[src/rtl/lc3b_types.sv]
// lc3b_types: shared word/line types, arbiter state enum and line-address helper.
// No ports; imported by evict_drain_priority and evict_drain_arbiter.
package lc3b_types;
    typedef logic [15:0]  lc3b_word;
    typedef logic [127:0] lc3b_c_line;
    typedef enum logic [1:0] {IDLE, DEMAND, DRAIN} lc3b_arb_state;
    function automatic lc3b_word line_addr(input lc3b_word a, input int off);
        return a >> off;
    endfunction
endpackage

[src/rtl/evict_drain_priority.sv]
// evict_drain_priority: combinational winner select between demand read and drain write.
// Inputs: dem_read, drn_write, dem_address, drn_address, starve_cnt, dirty_count.
// Outputs: grant_dem, grant_drn (mutually exclusive, both low when nobody asks).
module evict_drain_priority import lc3b_types::*; #(
    parameter int ADDR_W       = 16,
    parameter int OFFSET_W     = 4,
    parameter int STARVE_LIMIT = 4,
    parameter int HIGH_WATER   = 6
) (
    input  logic              dem_read,
    input  logic              drn_write,
    input  logic [ADDR_W-1:0] dem_address,
    input  logic [ADDR_W-1:0] drn_address,
    input  logic [2:0]        starve_cnt,
    input  logic [3:0]        dirty_count,
    output logic              grant_dem,
    output logic              grant_drn
);
    logic same_line, urgent;
    // A pending write-back to the same line must land before the read, or the read sees stale data.
    assign same_line = line_addr(lc3b_word'(dem_address), OFFSET_W) == line_addr(lc3b_word'(drn_address), OFFSET_W);
    assign urgent    = 32'(starve_cnt) >= STARVE_LIMIT || 32'(dirty_count) >= HIGH_WATER || same_line;
    assign grant_drn = drn_write && (!dem_read || urgent);
    assign grant_dem = dem_read && !grant_drn;
endmodule

[src/rtl/evict_drain_arbiter.sv]
// evict_drain_arbiter: shares one physical-memory port between demand line reads and dirty-victim drains.
// Demand side: dem_read/dem_address in, dem_rdata/dem_resp out.
// Drain side: drn_write/drn_address/drn_wdata in, drn_resp out; dirty_count gives buffer occupancy.
// Memory side: pmem_read/pmem_write/pmem_address/pmem_wdata out, pmem_rdata/pmem_resp in.
module evict_drain_arbiter import lc3b_types::*; #(
    parameter int ADDR_W       = 16,
    parameter int LINE_W       = 128,
    parameter int OFFSET_W     = 4,
    parameter int STARVE_LIMIT = 4,
    parameter int HIGH_WATER   = 6
) (
    input  logic              clk,
    input  logic              rst_n,
    input  logic              dem_read,
    input  logic [ADDR_W-1:0] dem_address,
    output logic [LINE_W-1:0] dem_rdata,
    output logic              dem_resp,
    input  logic              drn_write,
    input  logic [ADDR_W-1:0] drn_address,
    input  logic [LINE_W-1:0] drn_wdata,
    output logic              drn_resp,
    input  logic [3:0]        dirty_count,
    output logic              pmem_read,
    output logic              pmem_write,
    output logic [ADDR_W-1:0] pmem_address,
    output logic [LINE_W-1:0] pmem_wdata,
    input  logic [LINE_W-1:0] pmem_rdata,
    input  logic              pmem_resp
);
    lc3b_arb_state     state, state_nx;
    logic [2:0]        starve_cnt;
    logic [ADDR_W-1:0] addr_q;
    logic [LINE_W-1:0] wdata_q;
    logic              grant_dem, grant_drn;

    evict_drain_priority #(
        .ADDR_W(ADDR_W), .OFFSET_W(OFFSET_W), .STARVE_LIMIT(STARVE_LIMIT), .HIGH_WATER(HIGH_WATER)
    ) u_priority (
        .dem_read(dem_read), .drn_write(drn_write), .dem_address(dem_address), .drn_address(drn_address),
        .starve_cnt(starve_cnt), .dirty_count(dirty_count), .grant_dem(grant_dem), .grant_drn(grant_drn)
    );

    // Grants are taken only from IDLE and the address/data are frozen here for the whole transaction.
    always_ff @(posedge clk or negedge rst_n) begin
        if (!rst_n) begin
            state      <= IDLE;
            starve_cnt <= '0;
            addr_q     <= '0;
            wdata_q    <= '0;
        end else begin
            state <= state_nx;
            if (state == IDLE && grant_dem) begin
                addr_q <= dem_address;
                if (drn_write && starve_cnt != 3'd7) starve_cnt <= starve_cnt + 3'd1;
            end
            if (state == IDLE && grant_drn) begin
                addr_q     <= drn_address;
                wdata_q    <= drn_wdata;
                starve_cnt <= '0;
            end
        end
    end

    always_comb begin
        state_nx   = state;
        pmem_read  = 1'b0;
        pmem_write = 1'b0;
        dem_resp   = 1'b0;
        drn_resp   = 1'b0;
        dem_rdata  = '0;
        case (state)
            IDLE:    state_nx = grant_drn ? DRAIN : grant_dem ? DEMAND : IDLE;
            DEMAND: begin
                pmem_read = 1'b1;
                dem_resp  = pmem_resp;
                dem_rdata = pmem_resp ? pmem_rdata : '0;
                state_nx  = pmem_resp ? IDLE : DEMAND;
            end
            DRAIN: begin
                pmem_write = 1'b1;
                drn_resp   = pmem_resp;
                state_nx   = pmem_resp ? IDLE : DRAIN;
            end
            default: state_nx = IDLE;
        endcase
    end

    assign pmem_address = addr_q;
    assign pmem_wdata   = wdata_q;
endmodule

[config.mk]
export PLATFORM = ihp-sg13g2
export DESIGN_NAME = evict_drain_arbiter
export DESIGN_NICKNAME = d
export VERILOG_FILES = /design/src/rtl/lc3b_types.sv /design/src/rtl/evict_drain_priority.sv /design/src/rtl/evict_drain_arbiter.sv
export SDC_FILE = /design/constraint.sdc
export NUM_CORES = 1
export LEC_CHECK = 0
export ABC_AREA = 1
export BUFFER_PORTS_ARGS = -buffer_cell sg13g2_buf_4
export CORE_ASPECT_RATIO = 0.9
export CORE_UTILIZATION = 47
export CTS_CLUSTER_SIZE = 5
export DETAILED_ROUTE_END_ITERATION = 16
export GPL_ROUTABILITY_DRIVEN = 0
export GPL_TIMING_DRIVEN = 0
export PLACE_DENSITY = 0.94
export SYNTH_ARGS = -nofsm -noshare
export SYNTH_HDL_FRONTEND = slang
export SYNTH_SLANG_ARGS = --single-unit
export TNS_END_PERCENT = 5
[constraint.sdc]
create_clock -name clk -period 1.9 [get_ports clk]
set_input_delay 0.475 -clock clk [delete_from_list [all_inputs] [get_ports clk]]
set_output_delay 0.475 -clock clk [all_outputs]
set_load 0.02 [all_outputs]
==> reports/metrics.cfg, run 1 <==
[yosys]
synth_cell_types=18
syn-cell-area_mm2=0.0132
syn_nets=1143
synth-seq-cells=149
yosysWarnings=1
avgSynthCellArea_um2=15.6
syn_inst=846
ys_seq_area_share_pct=55.3

[placement]
dp_hpwl_mm=46.9
dpl.cell_count=1492
port_buffers=571

[clock_network]
numCtsBuffers=49
clk_latency_ps=370
clock_sinks=149
cts_root_buf=buf_8
clk_pin_slew_ps=30
cts_tree=done
cts-htree-levels=5
postCtsHoldBufs=0
cts.path.max_buffers=3

[pwr]
power.density_mw_per_mm2=676
power_w=0.0171
p_leak_nw=528
irDropWorstVdd_mv=15.5

[grt]
overflow=0
top_usage_layer=Metal2
use_metal2_pct=50.4
grt_pass1_wl_mm=83.8
metal3_usage_pct=27.2
antenna_found_initial=0
grt_pass1_vias=9010
grt_max_degree=17
grt_use_total_pct=19.3
grt_util_metal4_pct=2.60

[setup_path]
critPathCaptureType=output port
ff2ff_path_depth=13
worstSetupPathType=register to output port
crit_arrival_ps=1520
crit_fanout=8
required_ps=1420
start_kind=register

[sta]
drv_slew=0
tightest_slew_ps=309
fin_crit_sh_pct=105
max_freq_mhz=501
min_period_ps=2000
rsz0062_at_grt=yes
relSlewSlack_pct=87.7
drv_fanout=1
skew_ps=11.3
layout_setup_ws_ps=-95.5
hold_viol=0
setup_violations=115
hold_slack_ps=283

[floorplanning]
taps=0
pin_count=573
initial_core_util_pct=48.4
std_cell_rows=41
dieArea_mm2=0.0411
die_y_um=194
die_w_um=212
coreArea_mm2=0.0273

[finish]
drive_gt1_share_pct=50.1
mostFrequentLayoutCells=buf_4 (515), nand2_1 (155), dfrbpq_1 (148)
layoutNonFillerInstCount=1560
fin_nets=1848
area_growth_pct=91.5
final_common_cell=buf_4
antenna_cells=0

[status]
violations=fanout limit, setup timing
status=finished with violations

[route]
antenna_left=0
dr.first_iter.drc_count=1214
vias=10100
routedWlPerCell_um=44.8
drt_wl_total_mm=69.9
drc=0
drtPass1Iterations=4
viasPerCell=6.47

[min_path]
worstHoldPathCells=3
hp-class=primary input to register

[job]
max_cap_violations=0

[final cells by class]
cell class              instances  area (um^2)
fillers                       518         2020
multi-input cells             510         4700
clock inverters                11         59.9
plain buffers                  49         1010
repair buffers                654         9950
clock buffers                  49         1500
inverters                     138          757
flip-flops and latches        149         7300
[cell usage after synthesis (all sizes together)]
cell type	instances	area [um^2]
buf	49	778
nor2b	161	1460
dfrbpq	149	7300
and2	1	9.07
nand2	156	1140
nor3	3	27.2
inv	138	751
nand3	18	163
nor2	25	181
nand3b	1	12.7
a21oi	2	18.1
o21ai	130	1180
xnor2	12	174
a21o	1	12.7
[per-stage QoR]
| stage | TNS, ps | area [um^2] | utilization, % | setup WS (ps) |
|---|---|---|---|---|
| 3_3_place_gp | 0 | 21500 | 78.7 | 22.0 |
| 5_1_grt | -11320 | 25300 | 92.6 | -183 |
| 3_5_place_dp | -54750 | 22000 | 80.7 | -504 |
| 4_1_cts | -51.4 | 24000 | 87.9 | -32.1 |
| 2_1_floorplan | 0 | 13200 | - | 243 |
| 6_report | -4180 | 25300 | 92.6 | -95.5 |
[worst paths after layout]
path,from,to,slack (ps)
max in group asynchronous,rst_n,pmem_wdata[43],810
min reg2reg,pmem_wdata[94],pmem_wdata[94],300
min,drn_wdata[87],pmem_wdata[87],280
min in group asynchronous,rst_n,pmem_wdata[8],590
max reg2reg,starve_cnt[2],pmem_wdata[121],80
max,state[0],dem_rdata[65],-100
[worst max-delay path, cell delays in order, from the launching register on]
cell	delay (ps)
dfrbpq_2	210
inv_2	40
nor2_2	90
inv_2	60
nor2_2	110
inv_2	90
buf_8	100
buf_1	100
buf_4	110
nor2b_1	120
buf_4	140
[registers in the layout (all words and copies together), names as in the netlist]
signal	cells
pmem_wdata	128
pmem_address	16
starve_cnt	3
state	2
[power by group]
part	total (W)	internal, W	switching, W
logic	0.00630	0.00300	0.00330
registers	0.00704	0.00634	0.000703
clock network	0.00374	0.00251	0.00123
total	0.0171	0.0118	0.00523
[cells by family after synthesis]
kind of cell           after synthesis  synth area share (%)
AO/OA/AOI/OAI                      133                  9.17
XOR/XNOR                            12                  1.32
buffers and inverters              187                  11.6
flip-flops                         149                  55.3
AND/OR/NAND/NOR                    365                  22.6
[timing repair]
| action | CTS | global route |
|---|---|---|
| setup buffers | 10 | 2 |
| resized for setup | 77 | 167 |
| pin swaps | 2 | 4 |
| endpoints found under the setup margin | 210 | 125 |
[per-layer routing]
metal	wire, um	vias up
Metal2	32800	5038
Metal4	9060	23
Metal3	27900	915
Metal1	-	4111
Metal5	162	-
No activity file was read; power rests on OpenSTA's default activity.
==> run 2, diff against run 1 <==
--- a/config.mk
+++ b/config.mk
@@ -8,12 +8,14 @@
 export ABC_AREA = 1
 export BUFFER_PORTS_ARGS = -buffer_cell sg13g2_buf_4
 export CORE_ASPECT_RATIO = 0.9
-export CORE_UTILIZATION = 47
+export CORE_UTILIZATION = 46
 export CTS_CLUSTER_SIZE = 5
 export DETAILED_ROUTE_END_ITERATION = 16
 export GPL_ROUTABILITY_DRIVEN = 0
 export GPL_TIMING_DRIVEN = 0
-export PLACE_DENSITY = 0.94
+export PLACE_DENSITY = 0.93
+export SETUP_SLACK_MARGIN = 0.3
+export SKIP_LAST_GASP = 1
 export SYNTH_ARGS = -nofsm -noshare
 export SYNTH_HDL_FRONTEND = slang
 export SYNTH_SLANG_ARGS = --single-unit
==> run 2 against run 1 <==
Die area grew 1.8%. Cell count grew 1.3%. Count of clock-buffer cells in the layout is the same. The flow still finishes with violations (fanout limit, setup timing). Sequential cell count is the same.
==> reports/metrics.cfg, run 2 (synthesis results as in run 1) <==
[pwr]
irDropWorstVdd_mv=13.5  ; was 15.5 mV
p_leak_nw=572  ; was 528 nW
p_clk_share_pct=22.0  ; was 21.9%
p_sw_share_pct=29.6  ; was 30.6%
pwr-share-comb_pct=36.4  ; was 36.9%
p_int_w=0.0118  ; about the same
power.density_mw_per_mm2=674  ; was 676 mW/mm^2
p_seq_share_pct=41.6  ; was 41.2%
p_switching_w=0.00497  ; was 0.00523 W

[setup_path]
start_kind=register  ; unchanged
r2r-start=state[0]  ; was starve_cnt[2]
worstReg2RegEnd=pmem_address[7]  ; was pmem_wdata[121]
r2r_slack_ps=290  ; was 80 ps
crit_end=dem_rdata[24]  ; was dem_rdata[65]
crit_arrival_ps=1490  ; was 1520 ps
required_ps=1420  ; about the same
worstSetupPathType=register to output port  ; unchanged
crit_fanout=8  ; unchanged
startpoint=state[0]  ; unchanged
ff2ff_path_depth=13  ; unchanged
critPathCaptureType=output port  ; unchanged

[clock_network]
cts_tree=done  ; unchanged
cts.path.max_buffers=3  ; unchanged
clk_latency_ps=380  ; was 370 ps
clk_pin_slew_ps=30  ; about the same
postCtsHoldBufs=0  ; unchanged
cts-htree-levels=5  ; unchanged
cts_root_buf=buf_8  ; unchanged
clock_sinks=149  ; unchanged
numCtsBuffers=49  ; unchanged

[sta]
setup_violations=23  ; was 115
fin_crit_sh_pct=104  ; was 105%
layout_setup_ws_ps=-69.0  ; was -95.5 ps
rsz0062_at_grt=yes  ; unchanged
hold_viol=0  ; unchanged
skew_ps=17.3  ; was 11.3 ps
max_freq_mhz=508  ; was 501 MHz
min_period_ps=1970  ; was 2000 ps
drv_fanout=1  ; unchanged
relSlewSlack_pct=88.7  ; was 87.7%
tightest_slew_ps=284  ; was 309 ps
drv_slew=0  ; unchanged

[status]
violations=fanout limit, setup timing  ; unchanged
status=finished with violations  ; unchanged

[finish]
drive_gt1_share_pct=46.9  ; was 50.1%
finalInstanceArea_mm2=0.0249  ; was 0.0253 mm^2
final_common_cell=buf_4  ; unchanged
fillers=718  ; was 518
layoutNonFillerInstCount=1581  ; was 1,560
fin_nets=1869  ; was 1,848
seq_area_mm2=0.00730  ; about the same
antenna_cells=0  ; unchanged
area_growth_pct=88.6  ; was 91.5%
mostFrequentLayoutCells=buf_4 (556), nand2_1 (154), dfrbpq_1 (147)  ; was buf_4 (515), nand2_1 (155), dfrbpq_1 (148)
largest_reg_flops=128  ; unchanged
multiInputGateArea_mm2=0.00455  ; was 0.00470 mm^2

[floorplanning]
die_w_um=214  ; was 212 um
dieArea_mm2=0.0418  ; was 0.0411 mm^2
initial_core_util_pct=46.7  ; was 48.4%
std_cell_rows=42  ; was 41
pin_count=573  ; unchanged
coreArea_mm2=0.0283  ; was 0.0273 mm^2
die_y_um=196  ; was 194 um
taps=0  ; unchanged

[grt]
grt_max_degree=17  ; unchanged
antenna_found_initial=0  ; unchanged
grt_pass1_wl_mm=84.2  ; was 83.8 mm
grt_use_total_pct=18.8  ; was 19.3%
grt_pass1_vias=8988  ; was 9,010
overflow=0  ; unchanged

[route]
vias=9734  ; was 10,100
drtPass1Iterations=5  ; was 4
dr.first_iter.drc_count=990  ; was 1,214
viasPerCell=6.16  ; was 6.47
drc=0  ; unchanged
drt_wl_total_mm=65.0  ; was 69.9 mm
metal3_length_mm=26.5  ; was 27.9 mm
antenna_left=0  ; unchanged
drt-metal2-wl_mm=31.9  ; was 32.8 mm
metal4_length_mm=6.51  ; was 9.06 mm
routedWlPerCell_um=41.1  ; was 44.8 um

[job]
max_cap_violations=0  ; unchanged

[placement]
dp_hpwl_mm=45.4  ; was 46.9 mm
dpl.cell_count=1492  ; unchanged
place_area_mm2=0.0220  ; unchanged
port_buffers=571  ; unchanged
post-place-ws_ps=-472  ; was -504 ps

[min_path]
hp-class=primary input to register  ; unchanged

[run 2: worst min-delay path by stage]
stage                   startpoint              to  slack (ps)  cells past startpoint
CTS                  drn_wdata[73]  pmem_wdata[73]         260                      3
global placement    pmem_wdata[74]  pmem_wdata[74]         280                      2
finish               drn_wdata[73]  pmem_wdata[73]         280                      3
floorplan            starve_cnt[2]   starve_cnt[2]         290                      2
detailed placement  pmem_wdata[38]  pmem_wdata[38]         280                      2
global route         drn_wdata[19]  pmem_wdata[19]         240                      3
[run 2: layout make-up]
cell class / instances / area share, %
repair buffers: 675 / 38.9
flip-flops and latches: 149 / 29.3
multi-input cells: 510 / 18.3
clock buffers: 49 / 6.04
plain buffers: 49 / 4.23
inverters: 138 / 3.04
clock inverters: 11 / 0.240
[run 2: repair_timing]
item,in CTS,in global routing
pin swaps,2,6
resized for setup,115,52
gates cloned,0,0
setup buffers,20,9
setup endpoints to repair,247,254
[run 2: worst max-delay path, cell delays in order (launching register included)]
cell and delay (ps):
dfrbpq_2 190, inv_2 30, nor2_2 70, inv_2 50
nor2_2 80, inv_2 70, buf_8 90, buf_16 90
buf_2 100, buf_8 100, nor2b_1 110, buf_4 140
[run 2: stage by stage]
stage	util (%)	setup TNS [ps]	total power (W)	hold slack, ps
after floorplan	-	0	0.00911	286
after global placement	76.0	-39.6	0.0121	279
after detailed placement	77.9	-56020	0.0124	285
after CTS	86.2	0	0.0164	262
after global routing	88.1	-4050	0.0173	243
final	88.1	-476	0.0168	276
[run 2: layer usage]
layer   up-vias  share of wire (%)  global-route usage, %
Metal5        -              0.052                      0
Metal4        4                 10                   2.28
Metal3      654                 41                   26.6
Metal2     4918                 49                   48.7
Metal1     4158                  -                      -
[run 2: power groups by stage]
stage                     clock network (W)  logic (W)  registers [W]
after floorplan                           0    0.00148        0.00762
after global placement                    0    0.00523        0.00685
after detailed placement                  0    0.00547        0.00691
after CTS                           0.00367    0.00581        0.00694
after global routing                0.00384    0.00639        0.00706
final                               0.00369    0.00610        0.00698
==> run 3, diff against run 2 <==
--- a/config.mk
+++ b/config.mk
@@ -13,10 +13,11 @@
 export DETAILED_ROUTE_END_ITERATION = 16
 export GPL_ROUTABILITY_DRIVEN = 0
 export GPL_TIMING_DRIVEN = 0
-export PLACE_DENSITY = 0.93
+export PLACE_DENSITY = 0.94
 export SETUP_SLACK_MARGIN = 0.3
 export SKIP_LAST_GASP = 1
 export SYNTH_ARGS = -nofsm -noshare
 export SYNTH_HDL_FRONTEND = slang
+export SYNTH_HIERARCHICAL = 1
 export SYNTH_SLANG_ARGS = --single-unit
 export TNS_END_PERCENT = 5
==> run 3 against run 2 <==
The run ends with fanout limit unresolved. Register-to-register slack got worse by 60 ps. Die area is 2.5% lower. Worst setup slack better by 160 ps. Final area down 2.7%. Maximum frequency grew 8.7%. Sequential cell count unchanged. Count of clock-buffer cells in the layout did not move. Global-route usage fell by 0.24 points.
==> reports/metrics.cfg, run 3 <==
[sta]
hold_slack_ps=290  ; was 276 ps
relSlewSlack_pct=87.3  ; was 88.7%
fin_crit_sh_pct=95.3  ; was 104%
skew_ps=10.6  ; was 17.3 ps
drv_slew=0  ; unchanged
layout_setup_ws_ps=88.8  ; was -69.0 ps
drv_fanout=1  ; unchanged
final.setup.tns_ps=0  ; was -476 ps
setup_violations=0  ; was 23
min_period_ps=1810  ; was 1970 ps
tightest_slew_ps=317  ; was 284 ps
max_freq_mhz=552  ; was 508 MHz
hold_viol=0  ; unchanged
rsz0062_at_grt=yes  ; unchanged

[yosys]
ys_seq_area_share_pct=57.0  ; was 55.3%
synth_comb_area_leader=multiplexers  ; was simple AND/OR/NAND/NOR gates
synth-compound-area-share_pct=2.72  ; was 9.17%
synth-main-ff-cell=dfrbpq_1  ; unchanged
syn_nets=863  ; was 1,143
avgSynthCellArea_um2=22.6  ; was 15.6 um^2
synth-xor-area-share_pct=1.47  ; was 1.32%
synth_top_area_share_pct=57.0  ; was 55.3%
synth_area_leaders=dfrbpq_1 (57%), mux2_1 (18%), nor2b_1 (9.2%), buf_16 (4.3%), nand2_1 (1.6%)  ; was dfrbpq_1 (55%), nor2b_1 (11%), o21ai_1 (8.9%), nand2_1 (8.5%), inv_1 (5.7%)
synth_cell_types=26  ; was 18
synthSimpleGateAreaFrac_pct=13.2  ; was 22.6%
syn_inst=566  ; was 846
synth_top_cells_by_count=dfrbpq_1 (149), nor2b_1 (130), mux2_1 (128)  ; was nor2b_1 (161), nand2_1 (155), dfrbpq_1 (149)
synth-seq-cells=149  ; unchanged
synth_mux_area_share_pct=18.1  ; was 0%
yosysTopAreaCell=dfrbpq_1  ; unchanged
yosys.cell_count.top_type=dfrbpq_1  ; was nor2b_1
syn-cell-area_mm2=0.0128  ; was 0.0132 mm^2
yosysWarnings=4  ; was 1

[clock_network]
cts.path.max_buffers=3  ; unchanged
cts-htree-levels=5  ; unchanged
numCtsBuffers=49  ; unchanged
cts_root_buf=buf_8  ; unchanged
cts_tree=done  ; unchanged
clock_sinks=149  ; unchanged
clk_latency_ps=380  ; about the same
postCtsHoldBufs=0  ; unchanged
clk_pin_slew_ps=30  ; about the same

[floorplanning]
taps=0  ; unchanged
dieArea_mm2=0.0408  ; was 0.0418 mm^2
die_w_um=211  ; was 214 um
std_cell_rows=41  ; was 42
initial_core_util_pct=47.2  ; was 46.7%
pin_count=573  ; unchanged
coreArea_mm2=0.0272  ; was 0.0283 mm^2
die_y_um=193  ; was 196 um

[pwr]
p_seq_share_pct=43.2  ; was 41.6%
p_int_w=0.0109  ; was 0.0118 W
p_clk_share_pct=25.2  ; was 22.0%
p_switching_w=0.00392  ; was 0.00497 W
power.density_mw_per_mm2=613  ; was 674 mW/mm^2
p_leak_nw=548  ; was 572 nW
irDropWorstVdd_mv=6.60  ; was 13.5 mV
p_sw_share_pct=26.4  ; was 29.6%
pwr-share-comb_pct=31.6  ; was 36.4%

[setup_path]
required_ps=1420  ; about the same
cp_slowest_stage_delay_ps=180  ; was 190 ps
crit_slowest_cell=dfrbpq_2  ; unchanged
crit_arrival_ps=1340  ; was 1490 ps
worstSetupPathType=register to output port  ; unchanged
start_kind=register  ; unchanged
path_common_cell=buf_4  ; was inv_2
cp_top_family=buffers and inverters  ; unchanged
crit_fanout=8  ; unchanged
critPathCaptureType=output port  ; unchanged
crit_buf_inv=4  ; was 8
crit_chain=nor2b_2 > nand2_2 > buf_8 > buf_4 > buf_4 > nor2b_1 > buf_4  ; was inv_2 > nor2_2 > inv_2 > nor2_2 > inv_2 > buf_8 > buf_16 > buf_2 > buf_8 > nor2b_1 > buf_4

[finish]
largest_reg_flops=128  ; unchanged
fillers=633  ; was 718
post-route-util_pct=89.3  ; was 88.1%
mostFrequentLayoutCells=buf_4 (567), dfrbpq_1 (147), mux2_1 (128)  ; was buf_4 (556), nand2_1 (154), dfrbpq_1 (147)
drive_gt1_share_pct=59.6  ; was 46.9%
fin_nets=1557  ; was 1,869
antenna_cells=0  ; unchanged
area_growth_pct=89.3  ; was 88.6%
layoutNonFillerInstCount=1269  ; was 1,581
final_common_cell=buf_4  ; unchanged

[job]
max_cap_violations=0  ; unchanged

[placement]
dpl.cell_count=1197  ; was 1,492
post-place-ws_ps=-577  ; was -472 ps
dp_hpwl_mm=43.7  ; was 45.4 mm
port_buffers=571  ; unchanged

[route]
metal4_length_mm=3.54  ; was 6.51 mm
routedWlPerCell_um=47.5  ; was 41.1 um
viasPerCell=6.25  ; was 6.16
metal3_length_mm=24.9  ; was 26.5 mm
vias=7925  ; was 9,734
dr.first_iter.drc_count=697  ; was 990
drtPass1Iterations=4  ; was 5
antenna_left=0  ; unchanged
drt_wl_total_mm=60.3  ; was 65.0 mm
drt-metal2-wl_mm=31.8  ; was 31.9 mm
drc=0  ; unchanged

[status]
status=finished with violations  ; unchanged
violations=fanout limit  ; was fanout limit, setup timing

[min_path]
hp-class=primary input to register  ; unchanged

[grt]
antenna_found_initial=0  ; unchanged
grt_max_degree=17  ; unchanged
grt_pass1_vias=7843  ; was 8,988
grt_use_total_pct=18.6  ; was 18.8%
grt_pass1_wl_mm=79.0  ; was 84.2 mm
overflow=0  ; unchanged

## run 3: what timing repair did
action / 4_1_cts / 5_1_grt
setup endpoints to repair: 241 / 249
resized for setup: 111 / 55
pin swaps: 1 / 5
setup buffers: 6 / 6
## run 3: path summary, 6_finish.rpt
kind	start	cells after the start	end	slack [ps]
hold reg to reg	pmem_address[13]	2	pmem_address[13]	300
setup / recovery	state[0]	7	dem_rdata[24]	90
hold / removal	drn_wdata[16]	2	pmem_wdata[16]	290
min in group asynchronous	rst_n	2	pmem_wdata[47]	510
max in group asynchronous	rst_n	5	pmem_address[7]	520
setup reg to reg	starve_cnt[2]	10	pmem_wdata[97]	230
## run 3: per-stage QoR
step | area, um^2 | power, W
finish | 24200 | 0.0148
floorplan | 12800 | 0.00814
CTS | 23900 | 0.0146
global route | 24200 | 0.0152
global placement | 21100 | 0.0105
detailed placement | 21500 | 0.0107
## run 3: layout make-up
class | count | area (um^2) | share of cell area [%]
flip-flops and latches | 149 | 7300 | 30.1
clock buffers | 49 | 1500 | 6.21
multi-input cells | 373 | 4750 | 19.6
plain buffers | 35 | 1040 | 4.27
repair buffers | 643 | 9510 | 39.2
clock inverters | 11 | 59.9 | 0.247
inverters | 9 | 68.9 | 0.284
## run 3: kinds of logic (layout without fill, tap and decap cells)
family | count (synthesis) | after routing
XOR/XNOR | 13 | 13
multiplexers | 128 | 128
AND/OR/NAND/NOR | 194 | 194
flip-flops | 149 | 149
buffers and inverters | 44 | 747
AO/OA/AOI/OAI | 38 | 38
## run 3: metal layers
| metal | vias to the layer above | share of wire [%] | track usage (%) |
|---|---|---|---|
| Metal5 | - | 0.080 | 0 |
| Metal4 | 12 | 5.9 | 0.870 |
| Metal3 | 457 | 41 | 26.8 |
| Metal2 | 4042 | 53 | 49.5 |
| Metal1 | 3414 | - | - |
## run 3: power groups by stage
stage	Combinational [W]	Sequential, W	Clock [W]
floorplan	0.00128	0.00686	0
global placement	0.00419	0.00627	0
detailed placement	0.00438	0.00633	0
CTS	0.00453	0.00637	0.00370
global route	0.00484	0.00648	0.00389
finish	0.00470	0.00642	0.00374
